<file path="config.mk">
export PLATFORM = ihp-sg13g2
export DESIGN_NAME = mem_access_unit
export DESIGN_NICKNAME = d
export VERILOG_FILES = /design/src/rtl/mem_access_unit.sv
export SDC_FILE = /design/constraint.sdc
export NUM_CORES = 1
export LEC_CHECK = 0
export ABC_CLOCK_PERIOD_IN_PS = 1500
export BUFFER_PORTS_ARGS = -buffer_cell sg13g2_buf_2
export CAP_MARGIN = 15
export CELL_PAD_IN_SITES_DETAIL_PLACEMENT = 2
export CELL_PAD_IN_SITES_GLOBAL_PLACEMENT = 2
export CORE_MARGIN = 18
export CORE_UTILIZATION = 34
export CTS_CLUSTER_DIAMETER = 40
export CTS_CLUSTER_SIZE = 5
export DETAILED_ROUTE_END_ITERATION = 6
export GPL_TIMING_DRIVEN = 0
export PLACE_DENSITY_LB_ADDON = 0.2
export SLEW_MARGIN = 10
export SYNTH_ARGS = -nofsm -noshare
export SYNTH_HDL_FRONTEND = slang
export SYNTH_SLANG_ARGS = --single-unit
export TNS_END_PERCENT = 30
</file>
<file path="constraint.sdc">
create_clock -name clk -period 1.5 [get_ports clk]
set_input_delay 0.3 -clock clk [delete_from_list [all_inputs] [get_ports clk]]
set_output_delay 0.3 -clock clk [all_outputs]
set_load 0.005 [all_outputs]
</file>
<file path="src/rtl/mem_access_unit.sv">
// Memory-access stage: runs the dmem req/ack handshake, aligns store lanes
// and extends load data, delivering one write-back beat per instruction.
module mem_access_unit #(
    parameter int unsigned ACK_TIMEOUT = 255
) (
    input  logic        clk,
    input  logic        rst_n,
    input  logic        ex_valid,
    output logic        ex_ready,
    input  logic [31:0] ex_alu_out,
    input  logic [31:0] ex_rs2_data,
    input  logic        ex_mem_read,
    input  logic        ex_mem_write,
    input  logic [2:0]  ex_funct3,
    input  logic [4:0]  ex_rd,
    input  logic        ex_reg_write,
    output logic        dmem_req,
    output logic        dmem_we,
    output logic [31:0] dmem_addr,
    output logic [3:0]  dmem_be,
    output logic [31:0] dmem_wdata,
    input  logic        dmem_ack,
    input  logic [31:0] dmem_rdata,
    output logic        wb_valid,
    output logic [31:0] wb_data,
    output logic [4:0]  wb_rd,
    output logic        wb_reg_write,
    output logic [1:0]  wb_exc
);

    localparam int CW = (ACK_TIMEOUT < 2) ? 1 : $clog2(ACK_TIMEOUT + 1);

    typedef enum logic {IDLE, WAIT} state_t;

    state_t        state_q;
    logic [CW-1:0] cnt_q;
    logic [CW-1:0] cnt_d;
    logic [1:0]    off_q;
    logic [2:0]    f3_q;
    logic [4:0]    rd_q;
    logic          rw_q;

    logic          is_mem;
    logic          is_load;
    logic          legal;
    logic          misal;
    logic          timeout;
    logic [3:0]    be_d;
    logic [31:0]   wdata_d;
    logic [31:0]   shifted;
    logic [15:0]   half;
    logic [31:0]   load_data;

    assign ex_ready = (state_q == IDLE);
    assign is_mem   = ex_mem_read | ex_mem_write;
    // A read-and-write instruction is handled as a load.
    assign is_load  = ex_mem_read;
    assign cnt_d    = cnt_q + 1'b1;
    assign timeout  = (ACK_TIMEOUT != 0) && (cnt_d == CW'(ACK_TIMEOUT));

    always_comb begin
        legal = 1'b0;
        case (ex_funct3)
            3'd0, 3'd1, 3'd2: legal = 1'b1;
            3'd4, 3'd5:       legal = is_load;
            default:          legal = 1'b0;
        endcase
        misal = ((ex_funct3[1:0] == 2'd1) && ex_alu_out[0]) ||
                ((ex_funct3[1:0] == 2'd2) && (ex_alu_out[1:0] != 2'b00));
    end

    always_comb begin
        be_d    = 4'b1111;
        wdata_d = ex_rs2_data;
        if (!is_load) begin
            case (ex_funct3[1:0])
                2'd0: begin
                    be_d    = 4'b0001 << ex_alu_out[1:0];
                    wdata_d = {4{ex_rs2_data[7:0]}};
                end
                2'd1: begin
                    be_d    = ex_alu_out[1] ? 4'b1100 : 4'b0011;
                    wdata_d = {2{ex_rs2_data[15:0]}};
                end
                default: begin
                    be_d    = 4'b1111;
                    wdata_d = ex_rs2_data;
                end
            endcase
        end
    end

    always_comb begin
        shifted = dmem_rdata >> {off_q, 3'b000};
        half    = off_q[1] ? dmem_rdata[31:16] : dmem_rdata[15:0];
        case (f3_q)
            3'd0:    load_data = {{24{shifted[7]}}, shifted[7:0]};
            3'd4:    load_data = {24'd0, shifted[7:0]};
            3'd1:    load_data = {{16{half[15]}}, half};
            3'd5:    load_data = {16'd0, half};
            default: load_data = dmem_rdata;
        endcase
    end

    always_ff @(posedge clk or negedge rst_n) begin
        if (!rst_n) begin
            state_q      <= IDLE;
            cnt_q        <= '0;
            off_q        <= '0;
            f3_q         <= '0;
            rd_q         <= '0;
            rw_q         <= 1'b0;
            dmem_req     <= 1'b0;
            dmem_we      <= 1'b0;
            dmem_addr    <= '0;
            dmem_be      <= '0;
            dmem_wdata   <= '0;
            wb_valid     <= 1'b0;
            wb_data      <= '0;
            wb_rd        <= '0;
            wb_reg_write <= 1'b0;
            wb_exc       <= '0;
        end else begin
            wb_valid <= 1'b0;
            case (state_q)
                IDLE: begin
                    if (ex_valid) begin
                        cnt_q <= '0;
                        if (!is_mem) begin
                            wb_valid     <= 1'b1;
                            wb_data      <= ex_alu_out;
                            wb_rd        <= ex_rd;
                            wb_reg_write <= ex_reg_write;
                            wb_exc       <= 2'd0;
                        end else if (!legal || misal) begin
                            wb_valid     <= 1'b1;
                            wb_data      <= ex_alu_out;
                            wb_rd        <= ex_rd;
                            wb_reg_write <= 1'b0;
                            wb_exc       <= legal ? 2'd1 : 2'd3;
                        end else begin
                            dmem_req   <= 1'b1;
                            dmem_we    <= ~is_load;
                            dmem_addr  <= {ex_alu_out[31:2], 2'b00};
                            dmem_be    <= be_d;
                            dmem_wdata <= wdata_d;
                            off_q      <= ex_alu_out[1:0];
                            f3_q       <= ex_funct3;
                            rd_q       <= ex_rd;
                            rw_q       <= ex_reg_write;
                            state_q    <= WAIT;
                        end
                    end
                end
                WAIT: begin
                    // Ack is checked first so an ack on the limit cycle wins.
                    if (dmem_ack) begin
                        dmem_req     <= 1'b0;
                        state_q      <= IDLE;
                        wb_valid     <= 1'b1;
                        wb_rd        <= rd_q;
                        wb_exc       <= 2'd0;
                        wb_data      <= dmem_we ? 32'd0 : load_data;
                        wb_reg_write <= dmem_we ? 1'b0 : rw_q;
                    end else if (timeout) begin
                        dmem_req     <= 1'b0;
                        state_q      <= IDLE;
                        wb_valid     <= 1'b1;
                        wb_rd        <= rd_q;
                        wb_exc       <= 2'd2;
                        wb_reg_write <= 1'b0;
                    end else begin
                        cnt_q <= cnt_d;
                    end
                end
                default: state_q <= IDLE;
            endcase
        end
    end

endmodule
</file>
==> results of run 1 <==
-- per-layer routing --
layer | share of wire (%) | wire (µm)
Metal5 | 0.032 | 13
Metal4 | 3.0 | 1190
Metal3 | 43 | 17400
Metal2 | 54 | 21500
-- kinds of logic after synthesis --
group           share of synthesized area, %
flops                                   53.1
buf+inv                                 6.91
xor+xnor                               0.732
mux                                     12.2
other cells                           0.0610
compound gates                          12.5
simple gates                            14.4
-- path summary, 6_finish.rpt --
kind	startpoint	to	cells after the start
setup reg to reg	state_q$_DFF_PN0_	wb_data[21]$_DFFE_PN0P_	10
hold / removal	ex_mem_read	dmem_we$_DFFE_PN0P_	2
setup / recovery	state_q$_DFF_PN0_	wb_data[21]$_DFFE_PN0P_	10
hold reg to reg	dmem_wdata[20]$_DFFE_PN0P_	dmem_wdata[20]$_DFFE_PN0P_	2
min in group asynchronous	rst_n	dmem_we$_DFFE_PN0P_	2
max in group asynchronous	rst_n	dmem_addr[9]$_DFFE_PN0P_	5
-- placed cells by master (no fill, tap or decap), types with 24 or more instances in the layout --
cell,count
buf_1,62
dfrbpq_1,128
mux2_1,76
buf_2,235
a21oi_1,53
nor2b_1,24
o21ai_1,56
nand3_1,49
nand2_1,46
nor2_1,39
buf_8,41
-- metrics by stage --
stage	area, µm²	setup TNS, ns	cells	hold WS [ns]	utilization [%]
final	15900	0	955	0.119	45.9
after global routing	15900	0	955	0.0603	45.9
after CTS	15900	0	955	0.0924	45.8
after detailed placement	14300	-28.21	904	0.281	41.3
after global placement	13900	-83.45	845	0.275	40.1
after floorplan	11900	0	630	0.262	-
-- worst max-delay path, delay by kind of cell, from the launching register on --
kind / cells / cell delay, ns
buffers and inverters: 7 / 0.85
flip-flops: 1 / 0.21
AO/OA/AOI/OAI: 2 / 0.17
AND/OR/NAND/NOR: 1 / 0.13
-- layout make-up --
class,count,area share [%]
Sequential cell,129,39.8
Multi-Input combinational cell,434,30.0
Timing Repair Buffer,275,15.4
Clock buffer,49,9.47
Buffer,50,4.70
Inverter,15,0.560
Tie cell,2,0.0914
Clock inverter,1,0.0343
-- what timing repair did --
item                       4_1_cts  5_1_grt
setup endpoints to repair       76       28
setup buffers                    1        0
resized for setup               17        7
hold buffers                     0        0
-- registers in the layout, summed over array words and instances, names as in the netlist, 2 cells and up --
| signal | cells |
|---|---|
| rd_q | 5 |
| wb_rd | 5 |
| cnt_q | 8 |
| dmem_addr | 30 |
| wb_exc | 2 |
| off_q | 2 |
| f3_q | 3 |
| dmem_be | 4 |
| wb_data | 32 |
| dmem_wdata | 32 |
-- report_power, final --
| part | internal [W] | total [W] | switching (W) |
|---|---|---|---|
| clock network | 0.00316 | 0.00450 | 0.00134 |
| registers | 0.00592 | 0.00628 | 0.000356 |
| logic | 0.00127 | 0.00253 | 0.00126 |
| total | 0.0104 | 0.0133 | 0.00295 |
==> flow_metrics.env, run 1 <==
export IMPL_status="finished with violations"
export IMPL_violations="fanout limit"
export IMPL_required_ns=1.75
export IMPL_clock_sinks=129
export IMPL_crit_path_start_kind="flop"
export IMPL_grt_overflow=0
export IMPL_dr_pass1_iters=4
export IMPL_synth_most_common_cell="dfrbpq_1"
export IMPL_yosysWarnings=1
export IMPL_fin_crit_sh_pct=97.9
export IMPL_grt_pass1_vias=6872
export IMPL_critPathMaxFanout=8
export IMPL_crit_slowest_cell="dfrbpq_2"
export IMPL_finalWorstSetupSlack_ns=0.0310
export IMPL_die_h_um=223
export IMPL_worstHoldPathType="in2reg"
export IMPL_fin_nets=1067
export IMPL_worstSkewPairLatency_ns=0.38
export IMPL_diodes=0
export IMPL_routed_wl_um=40100
export IMPL_peakVddDrop_mv=14.6
export IMPL_use_metal4_pct=0.557
export IMPL_h_tree_depth=5
export IMPL_finalHoldViolCount=0
export IMPL_dieArea_um2=49800
export IMPL_via_count=6169
export IMPL_synth_cell_types=31
export IMPL_top_usage_layer="Metal2"
export IMPL_synthToLayoutAreaGrowth_pct=33.4
export IMPL_drv_fanout=1
export IMPL_finClkSkew_ns=0.0204
export IMPL_layout_min_cycle_time_ns=1.47
export IMPL_hpwl_um=32400
export IMPL_use_metal3_pct=16.6
export IMPL_rsz0062_at_grt="no"
export IMPL_p_leak_nw=1270
export IMPL_synth_area_um2=11900
export IMPL_root_buffer="buf_8"
export IMPL_drive_above_1_share_pct=33.3
export IMPL_ios=223
export IMPL_end_kind="flop"
export IMPL_grt_metal2_usage_pct=26.2
export IMPL_total_power_w=0.0133
export IMPL_cts_tree="done"
export IMPL_slew_headroom_pct=83.0
export IMPL_initial_utilization_pct=34.4
export IMPL_grt_usage_pct=10.6
export IMPL_synthCells=629
export IMPL_synth_avg_cell_area_um2=18.9
export IMPL_place_ws_ns=-0.573
export IMPL_n_fill_cell=2217
export IMPL_synthTopCellsByCount="129 x dfrbpq_1, 76 x mux2_1, 56 x o21ai_1"
export IMPL_powerDensity_nw_per_um2=838
export IMPL_setup_viol=0
export IMPL_drt_iter0_drc=369
export IMPL_path_common_cell="buf_4"
export IMPL_synth_seq_cells=129
export IMPL_clock_fmax_mhz=681
export IMPL_multi_input_area_um2=4760
export IMPL_drv_cap=0
export IMPL_worstPathArrival_ns=1.72
export IMPL_cpPeakStageDelay_ns=0.21
export IMPL_final_max_slew_violation_count=0
export IMPL_taps=0
export IMPL_cts_buffer_depth=3
export IMPL_rrSetupSlack_ns=0.03
export IMPL_path_clk_slew_ns=0.02
export IMPL_ys_flop_type="dfrbpq_1"
export IMPL_regArea_um2=6320
export IMPL_synth_top_area_share_pct=53.1
export IMPL_gp_congestion=0.567
export IMPL_ant_nets=0
export IMPL_synth_top_area_cell="dfrbpq_1"
export IMPL_vias_per_cell=6.46
export IMPL_grt_pass1_wl_um=57200
export IMPL_coreArea_um2=34600
export IMPL_die_x_um=223
export IMPL_worstMarginPinSlew_ns=0.427
export IMPL_antenna_found_initial=0
export IMPL_avgRoutedWirePerCell_um=42.0
export IMPL_cts_buffers=49
export IMPL_synth_area_leaders="dfrbpq_1 53%, mux2_1 12%, o21ai_1 4.3%"
export IMPL_grt_max_degree=17
export IMPL_portBuffers=215
export IMPL_path_cells="buf_4 -> buf_4 -> a221oi_1 -> nor3_1 -> buf_4 -> buf_4 -> buf_4 -> buf_8 -> buf_2 -> a21oi_1"
export IMPL_rows=49
export IMPL_ys_seq_area_share_pct=53.1
export IMPL_crit_type="reg2reg"
export IMPL_drc=0
No activity file was read; power rests on OpenSTA's default activity.
==> run 2: changes to the inputs <==
GPL_TIMING_DRIVEN = 1   (was 0)
==> run 2 against run 1 <==
The flow still finishes with violations (fanout limit). Fmax up 6.2%. Critical path depth down 6. Via count down 3.8%. Sequential share of layout area up 1.1 points. Clock skew down 0.012 ns. Design area down 2.7%. Largest cell class unchanged.
==> flow_metrics.env, run 2 (same netlist as run 1, synthesis figures left out) <==
export IMPL_violations="fanout limit"
export IMPL_setup_viol=0
export IMPL_grt_overflow=0
export IMPL_h_tree_depth=5
export IMPL_vias_per_cell=6.31
export IMPL_min_from="ex_alu_out[23]"
export IMPL_drv_cap=0
export IMPL_finalHoldViolCount=0
export IMPL_drt_iter0_drc=264
export IMPL_initial_utilization_pct=34.4
export IMPL_metal4_wirelength_um=478
export IMPL_drc=0
export IMPL_powerDensity_nw_per_um2=850
export IMPL_post_route_cell_area_um2=15400
export IMPL_grt_pass1_vias=6611
export IMPL_grt_max_degree=17
export IMPL_die_h_um=223
export IMPL_worstSkewPairLatency_ns=0.37
export IMPL_die_x_um=223
export IMPL_ant_nets=0
export IMPL_coreArea_um2=34600
export IMPL_hold_depth=2
export IMPL_end_kind="primary output"
export IMPL_critPathMaxFanout=8
export IMPL_grt_usage_pct=9.45
export IMPL_portBuffers=220
export IMPL_worstPathArrival_ns=1.08
export IMPL_reg_largest_list="dmem_wdata x32, wb_data x32, dmem_addr x30"
export IMPL_clock_sinks=129
export IMPL_clock_fmax_mhz=723
export IMPL_drive_above_1_share_pct=32.5
export IMPL_fin_crit_sh_pct=92.2
export IMPL_ctsHoldBuffers=0
export IMPL_cts_tree="done"
export IMPL_n_fill_cell=2238
export IMPL_r2r_start="state_q$_DFF_PN0_"
export IMPL_total_power_w=0.0131
export IMPL_status="finished with violations"
export IMPL_grt_pass1_wl_um=52300
export IMPL_rrSetupSlack_ns=0.15
export IMPL_placed_cell_area_um2=13900
export IMPL_hpwl_um=28600
export IMPL_crit_path_start_kind="flop"
export IMPL_finClkSkew_ns=0.00815
export IMPL_antenna_found_initial=0
export IMPL_mostFrequentLayoutCells="246 x buf_2, 129 x dfrbpq_1, 76 x mux2_1, 58 x buf_1, 56 x o21ai_1"
export IMPL_rows=49
export IMPL_via_count=5934
export IMPL_whs_endpoint="dmem_addr[23]$_DFFE_PN0P_"
export IMPL_cts_buffer_depth=3
export IMPL_worstHoldPathType="in2reg"
export IMPL_p_leak_nw=1280
export IMPL_drt_metal2_wl_um=19600
export IMPL_diodes=0
export IMPL_crit_type="reg2out"
export IMPL_rsz0062_at_grt="no"
export IMPL_layout_commonest_cell="buf_2"
export IMPL_final_max_slew_violation_count=0
export IMPL_layout_min_cycle_time_ns=1.38
export IMPL_dr_pass1_iters=4
export IMPL_worstMarginPinSlew_ns=0.386
export IMPL_dr_wl_metal3_um=15900
export IMPL_synthToLayoutAreaGrowth_pct=29.8
export IMPL_slew_headroom_pct=84.6
export IMPL_path_clk_slew_ns=0.03
export IMPL_fin_nets=1053
export IMPL_peakVddDrop_mv=18.9
export IMPL_dieArea_um2=49800
export IMPL_taps=0
export IMPL_routed_wl_um=36000
export IMPL_r2r_cells=6
export IMPL_root_buffer="buf_8"
export IMPL_required_ns=1.20
export IMPL_drv_fanout=1
export IMPL_cts_buffers=49
export IMPL_r2r_end="dmem_wdata[27]$_DFFE_PN0P_"
export IMPL_avgRoutedWirePerCell_um=38.2
export IMPL_gp_congestion=0.578
export IMPL_ios=223
run 2: cell types whose count changed in the layout (fill, tap and decap cells not counted), sizes merged:
cell | before | now
buf | 374 | 360
run 2: worst max-delay path by stage:
stage                      startpoint                         end  slack [ns]  depth (start not counted)
CTS                 state_q$_DFF_PN0_                    ex_ready        0.04                          4
detailed placement       ex_funct3[0]  dmem_wdata[27]$_DFFE_PN0P_       -0.04                          8
finish              state_q$_DFF_PN0_                    ex_ready        0.12                          4
global route        state_q$_DFF_PN0_                    ex_ready        0.01                          4
floorplan               ex_alu_out[0]    wb_reg_write$_DFFE_PN0P_        0.23                          7
global placement        ex_alu_out[1]     wb_data[24]$_DFFE_PN0P_        0.02                          9
run 2: layout make-up:
class,instances,area [µm²],share of cell area [%]
Sequential cell,129,6320,40.9
Multi-Input combinational cell,434,4750,30.8
Timing Repair Buffer,311,2760,17.9
Clock buffer,49,1500,9.74
Inverter,15,85.3,0.552
Tie cell,2,14.5,0.0940
Clock inverter,1,5.44,0.0352
run 2: timing repair:
item / 4_1_cts / 5_1_grt
resized for setup: 2 / 3
pin swaps: 0 / 1
endpoints found under the hold margin: 0 / 0
setup buffers: 0 / 0
setup endpoints to repair: 1 / 3
run 2: metrics by stage:
step	cells	utilization, %	worst slack (ns)	hold WS [ns]	TNS [ns]
after floorplan	630	-	0.235	0.262	0
after global placement	891	40.3	0.0221	0.275	0
after detailed placement	891	40.3	-0.0420	0.286	-0.486
after CTS	941	44.6	0.0373	0.100	0
after global routing	941	44.7	0.0123	0.0995	0
final	941	44.7	0.117	0.131	0
run 2: report_power, final:
group | switching, W | internal, W | total, W
Sequential | 0.000404 | 0.00592 | 0.00633
Clock | 0.00132 | 0.00316 | 0.00448
Combinational | 0.00114 | 0.00119 | 0.00233
Total | 0.00286 | 0.0103 | 0.0131
run 2: critical path, cell delays in order (launching register included):
cell	delay [ns]
dfrbpq_1	0.24
inv_2	0.10
buf_2	0.13
buf_2	0.14
buf_2	0.10
run 2: metal layers:
layer	track usage (%)	share of wire (%)
Metal3	15.0	44
Metal2	23.5	54
Metal4	0.133	1.3
Metal5	0	0.058
==> run 3: changes to the inputs <==
ABC_CLOCK_PERIOD_IN_PS = 1200   (was 1500)
CORE_UTILIZATION = 31   (was 34)
clock period = 1.2 ns   (was 1.5 ns; I/O delays follow)
==> run 3 against run 2 <==
The run ends with fanout limit, setup timing unresolved. Critical path depth grew 1. Die area grew 8.1%. Final cell count grew 6.5%. Core utilization grew 0.075 points. Sequential power grew 25%. Sequential share of layout area shrank 3.4 points. Largest power group unchanged. Register-to-register slack lost 0.13 ns.
==> flow_metrics.env, run 3 (same netlist as run 1, synthesis figures left out) <==
export IMPL_status="finished with violations"
export IMPL_violations="fanout limit, setup timing"
export IMPL_drc=0
export IMPL_p_seq_share_pct=47.2
export IMPL_worstHoldPathType="in2reg"
export IMPL_top_layer_used="Metal4"
export IMPL_p_leak_nw=1420
export IMPL_cp_top_family="buffers and inverters"
export IMPL_holdWs_ns=0.0669
export IMPL_grt_pass1_wl_um=53200
export IMPL_place_ws_ns=-0.347
export IMPL_rows=51
export IMPL_critPathMaxFanout=8
export IMPL_path_clk_slew_ns=0.02
export IMPL_slew_headroom_pct=89.7
export IMPL_ant_nets=0
export IMPL_cts_buffer_depth=3
export IMPL_path_common_cell="buf_8"
export IMPL_vias_per_cell=5.97
export IMPL_fin_crit_sh_pct=100
export IMPL_path_cells="buf_8 -> inv_4 -> buf_8 -> buf_16 -> buf_8"
export IMPL_worstSkewPairLatency_ns=0.38
export IMPL_finClkSkew_ns=0.0214
export IMPL_finalHoldViolCount=0
export IMPL_dp_cells=922
export IMPL_n_fill_cell=2414
export IMPL_via_count=5983
export IMPL_swShare_pct=21.6
export IMPL_dr_wl_metal3_um=16500
export IMPL_layout_commonest_cell="buf_2"
export IMPL_final_max_slew_violation_count=0
export IMPL_rsz0062_at_grt="yes"
export IMPL_drive_above_1_share_pct=36.8
export IMPL_setup_viol=1
export IMPL_drt_metal2_wl_um=19600
export IMPL_gp_congestion=0.565
export IMPL_cts_buffers=49
export IMPL_mostFrequentLayoutCells="245 x buf_2, 128 x dfrbpq_1, 76 x mux2_1, 70 x buf_1, 67 x buf_8"
export IMPL_grt_overflow=0
export IMPL_metal4_wirelength_um=571
export IMPL_drv_fanout=1
export IMPL_pwr_share_comb_pct=19.6
export IMPL_layout_min_cycle_time_ns=1.20
export IMPL_taps=0
export IMPL_dr_pass1_iters=4
export IMPL_ios=223
export IMPL_routed_wl_um=36700
export IMPL_h_tree_depth=5
export IMPL_grt_max_degree=17
export IMPL_die_h_um=232
export IMPL_die_x_um=232
export IMPL_crit_slowest_cell="dfrbpq_2"
export IMPL_grt_usage_pct=8.79
export IMPL_pwr_share_clk_pct=33.2
export IMPL_worstMarginPinSlew_ns=0.258
export IMPL_worstPathArrival_ns=0.96
export IMPL_finalWorstSetupSlack_ns=-0.000141
export IMPL_portBuffers=220
export IMPL_coreArea_um2=37700
export IMPL_cts_tree="done"
export IMPL_synthToLayoutAreaGrowth_pct=41.6
export IMPL_root_buffer="buf_8"
export IMPL_powerDensity_nw_per_um2=997
export IMPL_required_ns=0.96
export IMPL_cpPeakStageDelay_ns=0.22
export IMPL_avgRoutedWirePerCell_um=36.6
export IMPL_p_switching_w=0.00363
export IMPL_end_kind="primary output"
export IMPL_path_buf_inv=5
export IMPL_antenna_found_initial=0
export IMPL_hpwl_um=29700
export IMPL_crit_type="reg2out"
export IMPL_grt_pass1_vias=6677
export IMPL_clock_fmax_mhz=833
export IMPL_drv_cap=0
export IMPL_dieArea_um2=53800
export IMPL_final_setup_tns_ns=-0.000141
export IMPL_diodes=0
export IMPL_clock_sinks=129
export IMPL_reg_largest_list="dmem_wdata x32, wb_data x32, dmem_addr x30"
export IMPL_stdcell_count=1002
export IMPL_peakVddDrop_mv=21.4
export IMPL_initial_utilization_pct=31.6
export IMPL_crit_path_start_kind="flop"
export IMPL_p_int_w=0.0132
export IMPL_fin_nets=1114
export IMPL_drt_iter0_drc=243
[run 3: changes by cell type in the layout (fill, tap and decap cells not counted), moves of 3 or more]
cell           delta
nor2_2            +6
buf_8            +33
buf_16            +7
nor3_2            +3
nor2_1            -6
buf_4             +6
buf_1            +12
dlygate4sd3_1     +4
nor3_1            -3
[run 3: what timing repair did]
item | CTS | global route
pin swaps | 1 | 15
resized for setup | 15 | 47
gates cloned | 0 | 0
endpoints found under the hold margin | 0 | 4
setup endpoints to repair | 61 | 100
hold buffers | 0 | 4
setup buffers | 2 | 24
[run 3: worst register-to-register path, stage by stage, from the launching register on]
cell	delay (ns)
dfrbpq_2	0.21
buf_8	0.09
a221oi_1	0.13
nand3_1	0.15
buf_4	0.14
buf_4	0.12
buf_2	0.12
nand2_1	0.06
o21ai_1	0.04
[run 3: final timing paths]
kind                       cells after the start                        from  slack (ns)                          to
min in group asynchronous                      1                       rst_n        0.16  dmem_wdata[12]$_DFFE_PN0P_
hold reg to reg                                2  dmem_wdata[17]$_DFFE_PN0P_        0.29  dmem_wdata[17]$_DFFE_PN0P_
hold / removal                                 2                    ex_rd[2]        0.07         rd_q[2]$_DFFE_PN0P_
max in group asynchronous                      3                       rst_n        0.64        cnt_q[2]$_DFFE_PN0P_
setup reg to reg                               8           state_q$_DFF_PN0_        0.02  dmem_wdata[19]$_DFFE_PN0P_
setup / recovery                               5           state_q$_DFF_PN0_     -0.0001                    ex_ready
[run 3: power groups by stage]
stage	Sequential [W]	Clock [W]	Combinational (W)
finish	0.00792	0.00558	0.00330
global route	0.00804	0.00589	0.00360
CTS	0.00793	0.00563	0.00318
detailed placement	0.00796	0	0.00313
global placement	0.00793	0	0.00303
floorplan	0.00779	0	0.00143
[run 3: final cells by class]
type / count / area [µm²] / share of cell area (%)
timing repair buffer: 372 / 4090 / 24.3
tie: 2 / 14.5 / 0.0862
sequential: 129 / 6320 / 37.5
clock buffer: 49 / 1500 / 8.93
multi-input combinational: 434 / 4820 / 28.6
inverter: 15 / 88.9 / 0.528
clock inverter: 1 / 5.44 / 0.0323
[run 3: metrics by stage]
stage                     cell area (µm²)  total power (W)  utilization (%)
after floorplan                     11900          0.00922                -
after global placement              14600           0.0110             38.9
after detailed placement            14700           0.0111             38.9
after CTS                           16300           0.0167             43.2
after global routing                16800           0.0175             44.7
final                               16800           0.0168             44.7
[run 3: per-layer routing]
layer,up-vias,GRT usage [%]
Metal1,3086,-
Metal2,2828,21.5
Metal3,69,14.3
Metal4,0,0.0728
Metal5,-,0
